==> src/rtl/divider_4bit_reconstructor.sv <==
// ---------------------------------------------------------------------------
// divider_4bit_reconstructor
//
// Purpose:
//   Rebuilds a dividend from a divider's quotient/divisor/remainder triple,
//   dividend = quotient * divisor + remainder. A shift-and-add multiplier
//   handles one quotient bit per clock, LSB first. The block also flags
//   triples that no correct divider could produce (remainder >= divisor with
//   a non-zero divisor). A zero divisor follows the divider's convention:
//   the result is just the remainder.
//
// Ports:
//   clk        in   rising-edge clock
//   rst        in   synchronous, active-high reset
//   start      in   request, sampled only while idle
//   quotient   in   WIDTH-bit quotient operand
//   divisor    in   WIDTH-bit divisor operand
//   remainder  in   WIDTH-bit remainder operand
//   busy       out  high while an operation is in progress
//   done       out  one-cycle pulse, dividend/rem_err just updated
//   dividend   out  2*WIDTH-bit reconstructed dividend, held between ops
//   rem_err    out  remainder inconsistent with divisor, updated with dividend
// ---------------------------------------------------------------------------
module divider_4bit_reconstructor #(
    parameter int WIDTH = 4
) (
    input  logic                 clk,
    input  logic                 rst,
    input  logic                 start,
    input  logic [WIDTH-1:0]     quotient,
    input  logic [WIDTH-1:0]     divisor,
    input  logic [WIDTH-1:0]     remainder,
    output logic                 busy,
    output logic                 done,
    output logic [2*WIDTH-1:0]   dividend,
    output logic                 rem_err
);

    localparam int CW = (WIDTH > 1) ? $clog2(WIDTH) : 1;

    typedef enum logic {
        S_IDLE = 1'b0,
        S_MUL  = 1'b1
    } state_t;

    state_t               r_state;
    state_t               w_state_next;
    logic                 w_accept;
    logic                 w_last;

    logic [WIDTH-1:0]     r_q;          // quotient, shifted right each step
    logic [2*WIDTH-1:0]   r_d;          // divisor << k, shifted left each step
    logic [2*WIDTH-1:0]   r_acc;
    logic [CW-1:0]        r_cnt;
    logic                 r_err_pend;
    logic                 r_busy;
    logic                 r_done;
    logic [2*WIDTH-1:0]   r_dividend;
    logic                 r_rem_err;

    logic [2*WIDTH-1:0]   w_addend;
    logic [2*WIDTH-1:0]   w_acc_sum;

    // Partial product for the current quotient bit. The sum cannot overflow
    // 2*WIDTH bits: (2^W-1)^2 + (2^W-1) < 2^(2W).
    assign w_addend  = r_q[0] ? r_d : '0;
    assign w_acc_sum = r_acc + w_addend;

    always_ff @(posedge clk) begin
        if (rst) begin
            r_state <= S_IDLE;
        end else begin
            r_state <= w_state_next;
        end
    end

    always_comb begin
        w_state_next = r_state;
        w_accept     = 1'b0;
        w_last       = 1'b0;
        case (r_state)
            S_IDLE: begin
                if (start) begin
                    w_accept     = 1'b1;
                    w_state_next = S_MUL;
                end
            end
            S_MUL: begin
                if (r_cnt == CW'(WIDTH - 1)) begin
                    w_last       = 1'b1;
                    w_state_next = S_IDLE;
                end
            end
            default: w_state_next = S_IDLE;
        endcase
    end

    always_ff @(posedge clk) begin
        if (rst) begin
            r_q        <= '0;
            r_d        <= '0;
            r_acc      <= '0;
            r_cnt      <= '0;
            r_err_pend <= 1'b0;
            r_busy     <= 1'b0;
            r_done     <= 1'b0;
            r_dividend <= '0;
            r_rem_err  <= 1'b0;
        end else begin
            r_done <= 1'b0;
            if (w_accept) begin
                // Operands are captured here; later input changes are ignored.
                r_q        <= quotient;
                r_d        <= {{WIDTH{1'b0}}, divisor};
                r_acc      <= {{WIDTH{1'b0}}, remainder};
                r_cnt      <= '0;
                r_err_pend <= (divisor != '0) && (remainder >= divisor);
                r_busy     <= 1'b1;
            end else if (r_state == S_MUL) begin
                r_acc <= w_acc_sum;
                r_q   <= r_q >> 1;
                r_d   <= r_d << 1;
                r_cnt <= r_cnt + 1'b1;
                if (w_last) begin
                    // Publish the final sum directly; r_acc is not yet updated.
                    r_dividend <= w_acc_sum;
                    r_rem_err  <= r_err_pend;
                    r_done     <= 1'b1;
                    r_busy     <= 1'b0;
                end
            end
        end
    end

    assign busy     = r_busy;
    assign done     = r_done;
    assign dividend = r_dividend;
    assign rem_err  = r_rem_err;

endmodule

==> config.mk <==
export PLATFORM = ihp-sg13g2
export DESIGN_NAME = divider_4bit_reconstructor
export DESIGN_NICKNAME = d
export VERILOG_FILES = /design/src/rtl/divider_4bit_reconstructor.sv
export SDC_FILE = /design/constraint.sdc
export NUM_CORES = 1
export LEC_CHECK = 0
export ABC_AREA = 1
export BUFFER_PORTS_ARGS = -buffer_cell sg13g2_buf_4
export CORE_MARGIN = 24
export CORE_UTILIZATION = 52
export CTS_BUF_LIST = sg13g2_buf_2 sg13g2_buf_4 sg13g2_buf_8
export DETAILED_ROUTE_END_ITERATION = 6
export PLACE_DENSITY = 0.82
export SLEW_MARGIN = 25
export SYNTH_ARGS = -nofsm -noshare
export SYNTH_HDL_FRONTEND = slang
export SYNTH_SLANG_ARGS = --single-unit
==> constraint.sdc <==
create_clock -name clk -period 1.88 [get_ports clk]
set_clock_uncertainty 0.1 [all_clocks]
set_input_delay 0.376 -clock clk [delete_from_list [all_inputs] [get_ports clk]]
set_output_delay 0.376 -clock clk [all_outputs]
set_load 0.005 [all_outputs]
==> impl_metrics.toml, run 1 <==
[timing]
period_share = 0.794
rsz0062_at_grt = "no"
worstMarginPinSlew_ns = 0.288
finalCriticalPeriod_ns = 1.49
fin_tns_setup_ns = 0
final-hold-violation-count = 0
finalSetupViolCount = 0
relSlewSlack = 0.885
fmax_mhz = 670
drv_fanout = 0
drv_slew = 0

[clocking]
holdBufCountCts = 0
clock_sinks = 35
clk_path_buf_depth = 2
cts_made_buffers = 9
cts-root-buf = "buf_4"
clk_pin_slew_ns = 0.04
postCtsSetupRepairBufs = 0
h-tree-depth = 3
cts_tree = "done"
post_cts_resized = 0
clock_latency_ns = 0.22

[drt]
ant_nets = 0
vias = 1520
wl_per_cell_um = 20.4
drc = 0
routed_via_density = 5.45
drt_iter0_drc = 58
routed_wl_um = 5680
wl_metal2_um = 3020
wl_metal4_um = 134
firstDrtPassIters = 4
wl_metal3_um = 2530

[global_route]
grt_use_metal2 = 0.134
grt_pass1_wl_um = 9300
grt_pass1_vias = 1537
grtUsagemetal4 = 0
grt.total_usage = 0.0529
grt_util_metal3 = 0.0832
busiest_layer = "Metal2"
grt_overflow = 0
antenna_found_initial = 0
grt_max_degree = 9

[worst_setup_path]
r2r_cells = 16
crit_type = "flip-flop to flip-flop"
r2r_setup_slack_ns = 0.39
endpoint_kind = "flip-flop"
critPathArrivalTime_ns = 1.49
worstPathMaxFanout = 5
required_ns = 1.88
start_kind = "flip-flop"

[synth]
synth_top_area_frac = 0.537
netlist_area_um2 = 3200
synth_area_leaders = "dfrbpq_1 54%, a21oi_1 7.1%, o21ai_1 5.4%, nand2_1 5.0%, nand2_2 3.4%"
avgSynthCellArea_um2 = 15.8
ys_seq_elements = 35
yosysTopAreaCell = "dfrbpq_1"
ys_seq_area_frac = 0.537
syn_inst = 202
synth_cell_types = 22
yosys_warnings = 1

[floorplan]
die-area_um2 = 16000
die_h_um = 126
die_x_um = 126
core_area_um2 = 5910
io-pin-count = 26
initial_core_util = 0.540
taps = 0
fp-row-count = 20

[finish]
finalCoreUtilization = 0.675
most-common-layout-cells = "35 x dfrbpq_1, 35 x tiehi, 34 x buf_4"
drive_gt1_frac = 0.179
antenna_cells = 0
finalNetCount = 291
area_growth_syn_to_layout_pct = 24.9

[worst_hold_path]
hold_path_class = "flip-flop to flip-flop"
min_path_cells = 2

[placement]
port_buffers = 25
routabilityCongestion = 0.483
hpwl_um = 4560

[pwr]
p_leak_nw = 139
ir_drop_mv = 1.69
power_mw = 1.51
p_per_area_nw_per_um2 = 379

[run_status]
status = "complete, no violations"

[job]
maxCapViolCount = 0
-- logic make-up after synthesis --
family,count (synthesis),synth area share
AO/OA/AOI/OAI,63,0.199
buffers and inverters,27,0.0511
other,1,0.00227
AND/OR/NAND/NOR,72,0.193
XOR/XNOR,4,0.0182
flip-flops,35,0.537
-- area by class of cell --
type	instances	area (µm²)
Sequential cell	35	1710
Tie cell	35	254
Clock buffer	9	131
Clock inverter	5	27.2
Multi-Input combinational cell	139	1310
Inverter	19	105
Fill cell	303	1920
Timing Repair Buffer	37	450
-- synthesized netlist by cell type, drive strengths merged --
master	count
a21o	1
a21oi	29
a221oi	4
a22oi	10
buf	8
dfrbpq	35
inv	19
nand2	32
nand2b	1
nand3	11
nand3b	1
nor2	15
nor2b	8
nor3	2
nor4	2
o21ai	19
tiehi	1
xor2	4
-- worst max-delay path, cell delays in order, from the launching register on --
cell and delay, ns:
dfrbpq_1 0.21, buf_1 0.13, nand3_1 0.13, nor2b_1 0.12
nand2_1 0.05, nand2_2 0.07, nand2_2 0.04, nand2_2 0.06
nand2_2 0.04, nand2_2 0.06, nand2_2 0.04, nand2_2 0.06
nand2_2 0.04, nand2_1 0.06, nand2_2 0.04, nand2_2 0.06
a21oi_2 0.06
-- per-stage QoR --
stage                     setup WS [ns]  area (µm²)  hold slack (ns)  std cells
after floorplan                   0.511        3440            0.167        236
after global placement            0.450        3830            0.175        265
after detailed placement          0.416        3830            0.178        265
after CTS                         0.401        3990            0.189        279
after global routing              0.265        3990            0.207        279
final                             0.387        3990            0.186        279
-- report_power, final --
group | switching [mW] | internal [mW] | total [mW]
Clock | 0.176 | 0.183 | 0.359
Sequential | 0.0141 | 1.04 | 1.05
Combinational | 0.0630 | 0.0402 | 0.103
Total | 0.253 | 1.26 | 1.51
-- sequential cells by signal, summed over array words and instances, names as in the netlist, 2 cells and up --
| signal | cells |
|---|---|
| r_q | 4 |
| r_d | 8 |
| r_cnt | 2 |
| r_acc | 8 |
| dividend | 8 |
-- worst paths after layout --
path / from / end
max: r_q[0]$_SDFFE_PP0P_ / r_acc[7]$_SDFFE_PP0P_
min: r_err_pend$_SDFFE_PP0P_ / rem_err$_SDFFE_PP0P_
max reg2reg: r_q[0]$_SDFFE_PP0P_ / r_acc[7]$_SDFFE_PP0P_
min reg2reg: r_err_pend$_SDFFE_PP0P_ / rem_err$_SDFFE_PP0P_
-- layer usage --
metal / share of wire / up-vias
Metal5: 0 / -
Metal4: 0.024 / 0
Metal3: 0.45 / 29
Metal2: 0.53 / 653
Metal1: - / 838
No activity file was read; power rests on OpenSTA's default activity.
==> run 2, diff against run 1 <==
clock period = 1.55 ns   (was 1.88 ns; I/O delays follow)
==> run 2 against run 1 <==
Effect of this change: sequential power rose by 21%; critical path type unchanged; sequential share of layout area fell by 0.19 points; critical endpoint is now dividend[7]$_SDFFE_PP0P_; first-iteration DRC count rose by 12%.
==> impl_metrics.toml, run 2 (synthesis gave the netlist of run 1 again) <==
[finish]
most-common-layout-cells = "35 x dfrbpq_1, 35 x tiehi, 34 x buf_4"
fillers = 286
register_area_um2 = 1710
antenna_cells = 0
multi_input_area_um2 = 1310
drive_gt1_frac = 0.185
finalNetCount = 293
finalCoreUtilization = 0.678
area_growth_syn_to_layout_pct = 25.5

[drt]
drt_iter0_drc = 65
wl_per_cell_um = 19.7
vias = 1516
drc = 0
firstDrtPassIters = 4
ant_nets = 0
routed_via_density = 5.40
routed_wl_um = 5530

[floorplan]
initial_core_util = 0.540
die-area_um2 = 16000
io-pin-count = 26
die_h_um = 126
core_area_um2 = 5910
taps = 0
die_x_um = 126
fp-row-count = 20

[clocking]
cts_tree = "done"
clock_latency_ns = 0.22
clk_path_buf_depth = 2
clk_pin_slew_ns = 0.04
clock_sinks = 35
cts-root-buf = "buf_4"
h-tree-depth = 3
postCtsSetupRepairBufs = 0
cts_made_buffers = 9

[worst_setup_path]
endpoint_kind = "flip-flop"
r2r_setup_slack_ns = 0.13
critPathArrivalTime_ns = 1.42
worstPathMaxFanout = 7
required_ns = 1.55
crit_type = "flip-flop to flip-flop"
crit_path_max_incr_delay_ns = 0.24
cpMostUsedCell = "nand2_2"
path_cells = "nand3_1 > o21ai_1 > nand2_1 > nand2_2 > nand2_2 > nand2_2 > nand2_2 > nand2_2 > nand2_2 > nand2_2 > nand2_2 > nand2_1 > nand2_2 > nand2_2 > a21oi_2"
start_kind = "flip-flop"
cp_slowest_cell = "dfrbpq_1"

[global_route]
grtUsagemetal4 = 0
antenna_found_initial = 0
grt_max_degree = 9
grt_util_metal3 = 0.0793
grt_overflow = 0
grt_pass1_vias = 1485
grt_pass1_wl_um = 8860
busiest_layer = "Metal2"
grt.total_usage = 0.0501
grt_use_metal2 = 0.127

[placement]
routabilityCongestion = 0.488
hpwl_um = 4530
port_buffers = 25

[timing]
drv_slew = 0
finalSetupViolCount = 0
drv_fanout = 0
fmax_mhz = 706
finalCriticalPeriod_ns = 1.42
fin_tns_setup_ns = 0
rsz0062_at_grt = "no"
period_share = 0.914
worstMarginPinSlew_ns = 0.254
relSlewSlack = 0.899
final-hold-violation-count = 0

[pwr]
p_per_area_nw_per_um2 = 456
ir_drop_mv = 5.37
p_leak_nw = 141

[worst_hold_path]
hold_path_class = "input port to flip-flop"

[job]
maxCapViolCount = 0

[run_status]
status = "complete, no violations"
## run 2: worst paths after layout
check | startpoint | end | cells after the start
setup / recovery | r_q[0]$_SDFFE_PP0P_ | dividend[7]$_SDFFE_PP0P_ | 15
setup reg to reg | r_q[0]$_SDFFE_PP0P_ | dividend[7]$_SDFFE_PP0P_ | 15
hold reg to reg | r_err_pend$_SDFFE_PP0P_ | rem_err$_SDFFE_PP0P_ | 2
hold / removal | quotient[2] | r_q[2]$_SDFFE_PP0P_ | 3
## run 2: repair_timing
action | in CTS | in global routing
endpoints found under the setup margin | 0 | 3
gates resized for setup | 0 | 1
hold buffers | 0 | 0
## run 2: layer usage
layer,wire length [µm],share of wire,up-vias
Metal1,-,-,837
Metal2,2890,0.52,658
Metal3,2520,0.46,21
Metal4,121,0.022,0
Metal5,0,0,-
## run 2: layout make-up
cell class	count	area share
Clock buffer	9	0.0326
Inverter	19	0.0262
Clock inverter	5	0.00679
Tie cell	35	0.0633
Sequential cell	35	0.428
Timing Repair Buffer	39	0.117
Multi-Input combinational cell	139	0.327
## run 2: through the flow
step           cell area [µm²]  hold slack, ns  power (mW)  worst slack, ns  std cells
2_1_floorplan             3440           0.167        1.36            0.181        236
3_3_place_gp              3850           0.180        1.41            0.171        267
3_5_place_dp              3850           0.183        1.41            0.119        267
4_1_cts                   4010           0.169        1.84            0.109        281
5_1_grt                   4010           0.160        1.90          0.00982        281
6_report                  4010           0.175        1.83            0.133        281
## run 2: where the power goes
part           internal [mW]  switching, mW
Combinational         0.0494         0.0760
Clock                  0.222          0.208
Sequential              1.26         0.0170
## run 2: critical path: cells and delay by family (launching register included)
kind | cells | cell delay, ns
compound gates | 2 | 0.22
flops | 1 | 0.24
simple gates | 13 | 0.73
==> run 3, diff against run 2 <==
ABC_AREA = unset   (was 1)
PLACE_DENSITY = 0.8   (was 0.82)
==> run 3 against run 2 <==
Effect of this change: sequential share of layout area shrank 8.0 points; cell count is 31% higher; clock power is 5.1% higher; non-clock buffer count up 18; fmax decreased by 3.5%; hold slack got worse by 0.011 ns; critical path depth is 7 lower; sequential cell count is the same; cell area up 23%.
==> impl_metrics.toml, run 3 <==
[run_status]
status = "complete, no violations"

[worst_hold_path]
hold_path_class = "input port to flip-flop"
min_path_cells = 3
hold_start = "quotient[3]"
hold-path-endpoint = "r_q[3]$_SDFFE_PP0P_"

[global_route]
grt_use_metal2 = 0.141
grtUsagemetal4 = 0
grt_util_metal3 = 0.0925
grt_pass1_wl_um = 11900
antenna_found_initial = 0
busiest_layer = "Metal2"
grt_overflow = 0
grt_max_degree = 9
grt_pass1_vias = 2029
grt.total_usage = 0.0569

[finish]
area_growth_syn_to_layout_pct = 20.7
drive_gt1_frac = 0.127
stdcell_count = 369
antenna_cells = 0
finalNetCount = 381
final_area_um2 = 4940
fillers = 379
most-common-layout-cells = "36 x nor2_1, 35 x nand2_1, 35 x tiehi"
register_area_um2 = 1720
multi_input_area_um2 = 2160
layout_commonest_cell = "nor2_1"

[floorplan]
die_h_um = 137
initial_core_util = 0.557
fp-row-count = 22
die-area_um2 = 18700
die_x_um = 137
core_area_um2 = 7340
io-pin-count = 26
taps = 0

[synth]
yosys_warnings = 1
ys_seq_area_frac = 0.419
synth_common_cells = "36 x nor2_1, 35 x dfrbpq_1, 35 x nand2_1, 30 x a21oi_1, 15 x o21ai_1"
avgSynthCellArea_um2 = 14.6
synth_top_area_frac = 0.419
ys_seq_elements = 35
netlist_area_um2 = 4090
yosysMostFrequentCell = "nor2_1"
synth_area_leaders = "dfrbpq_1 42%, a21oi_1 6.6%, nor2_1 6.4%, nand2_1 6.2%, mux2_1 4.9%"
yosysTopAreaCell = "dfrbpq_1"
syn_inst = 281
synthFlopType = "dfrbpq_1"
synth_cell_types = 33

[drt]
drc = 0
drt_iter0_drc = 159
ant_nets = 0
vias = 2110
wl_per_cell_um = 20.4
routed_wl_um = 7540
firstDrtPassIters = 4
routed_via_density = 5.72

[placement]
place_inst = 349
port_buffers = 25
hpwl_um = 5940
placed_area_um2 = 4720
pre_cts_slack_ns = 0.0415
routabilityCongestion = 0.453

[timing]
worstMarginPinSlew_ns = 0.217
finalSetupViolCount = 0
drv_fanout = 0
period_share = 0.947
drv_slew = 0
layout_setup_ws_ns = 0.0815
relSlewSlack = 0.914
fmax_mhz = 681
final-hold-violation-count = 0
finalCriticalPeriod_ns = 1.47

[clocking]
h-tree-depth = 3
clk_path_buf_depth = 2
cts_made_buffers = 9
clock_sinks = 35
cts-root-buf = "buf_4"
clock_latency_ns = 0.23
cts_tree = "done"
clk_pin_slew_ns = 0.04

[worst_setup_path]
worstPathMaxFanout = 4
endpoint_kind = "flip-flop"
critPathLaunch = "r_acc[1]$_SDFFE_PP0P_"
r2r_start = "r_acc[1]$_SDFFE_PP0P_"
crit_type = "flip-flop to flip-flop"
required_ns = 1.54
r2r-end = "dividend[7]$_SDFFE_PP0P_"
start_kind = "flip-flop"
r2r_setup_slack_ns = 0.08
r2r_cells = 8
critPathArrivalTime_ns = 1.46

[job]
maxCapViolCount = 0

[pwr]
p_leak_nw = 174
p_per_area_nw_per_um2 = 379
ir_drop_mv = 3.29
-- run 3: cell count changes after synthesis, sizes merged, moves of 8 or more --
cell,previous run,this run
inv,19,8
nand4,0,10
and2,0,10
buf,8,17
nor2,15,36
nor3,2,10
mux2,0,11
-- run 3: critical path, stage by stage, from the launching register on --
cell	delay [ns]
dfrbpq_1	0.21
a22oi_1	0.16
o21ai_1	0.16
buf_2	0.13
and2_1	0.09
a221oi_1	0.16
buf_1	0.12
a21o_1	0.11
nand3b_1	0.10
-- run 3: worst max-delay path by stage --
stage,endpoint,slack (ns),depth (start not counted)
after floorplan,r_acc[6]$_SDFFE_PP0P_,0.27,7
after global placement,r_acc[5]$_SDFFE_PP0P_,0.10,7
after detailed placement,r_acc[5]$_SDFFE_PP0P_,0.04,7
after CTS,r_acc[5]$_SDFFE_PP0P_,0.02,7
after global routing,dividend[7]$_SDFFE_PP0P_,-0.009,8
final,dividend[7]$_SDFFE_PP0P_,0.08,8
-- run 3: cells by family (layout without fill, tap and decap cells) --
family / after synthesis / after routing / synth area share
AO/OA/AOI/OAI: 54 / 54 / 0.128
XOR/XNOR: 7 / 7 / 0.0248
buffers and inverters: 25 / 79 / 0.0532
flip-flops: 35 / 35 / 0.419
multiplexers: 11 / 11 / 0.0488
other: 1 / 35 / 0.00177
AND/OR/NAND/NOR: 148 / 148 / 0.325
-- run 3: through the flow --
step           power [mW]  hold slack [ns]  TNS (ns)  utilization
2_1_floorplan        1.38            0.173         0            -
3_3_place_gp         1.43            0.188         0        0.643
3_5_place_dp         1.43            0.187         0        0.643
4_1_cts              1.88            0.159         0        0.665
5_1_grt              1.94            0.151   -0.0103        0.673
6_report             1.87            0.164         0        0.673
-- run 3: power by group --
group          switching (mW)  internal, mW
sequential             0.0197          1.25
clock                   0.229         0.222
combinational          0.0839        0.0641
-- run 3: layout make-up --
cell class | count | share of cell area
clock inverter | 5 | 0.00551
multi-input combinational | 220 | 0.437
inverter | 8 | 0.00918
clock buffer | 9 | 0.0264
timing repair buffer | 57 | 0.123
tie | 35 | 0.0514
sequential | 35 | 0.348
-- run 3: what timing repair did --
action                                  4_1_cts  5_1_grt
hold buffers                                  0        0
endpoints found under the setup margin        0        7
setup buffers                                 0        6
gates resized for setup                       0        5
-- run 3: routing by layer --
metal / routed length (µm) / up-vias
Metal4: 240 / 0
Metal5: 0 / -
Metal2: 3920 / 924
Metal3: 3380 / 45
Metal1: - / 1141
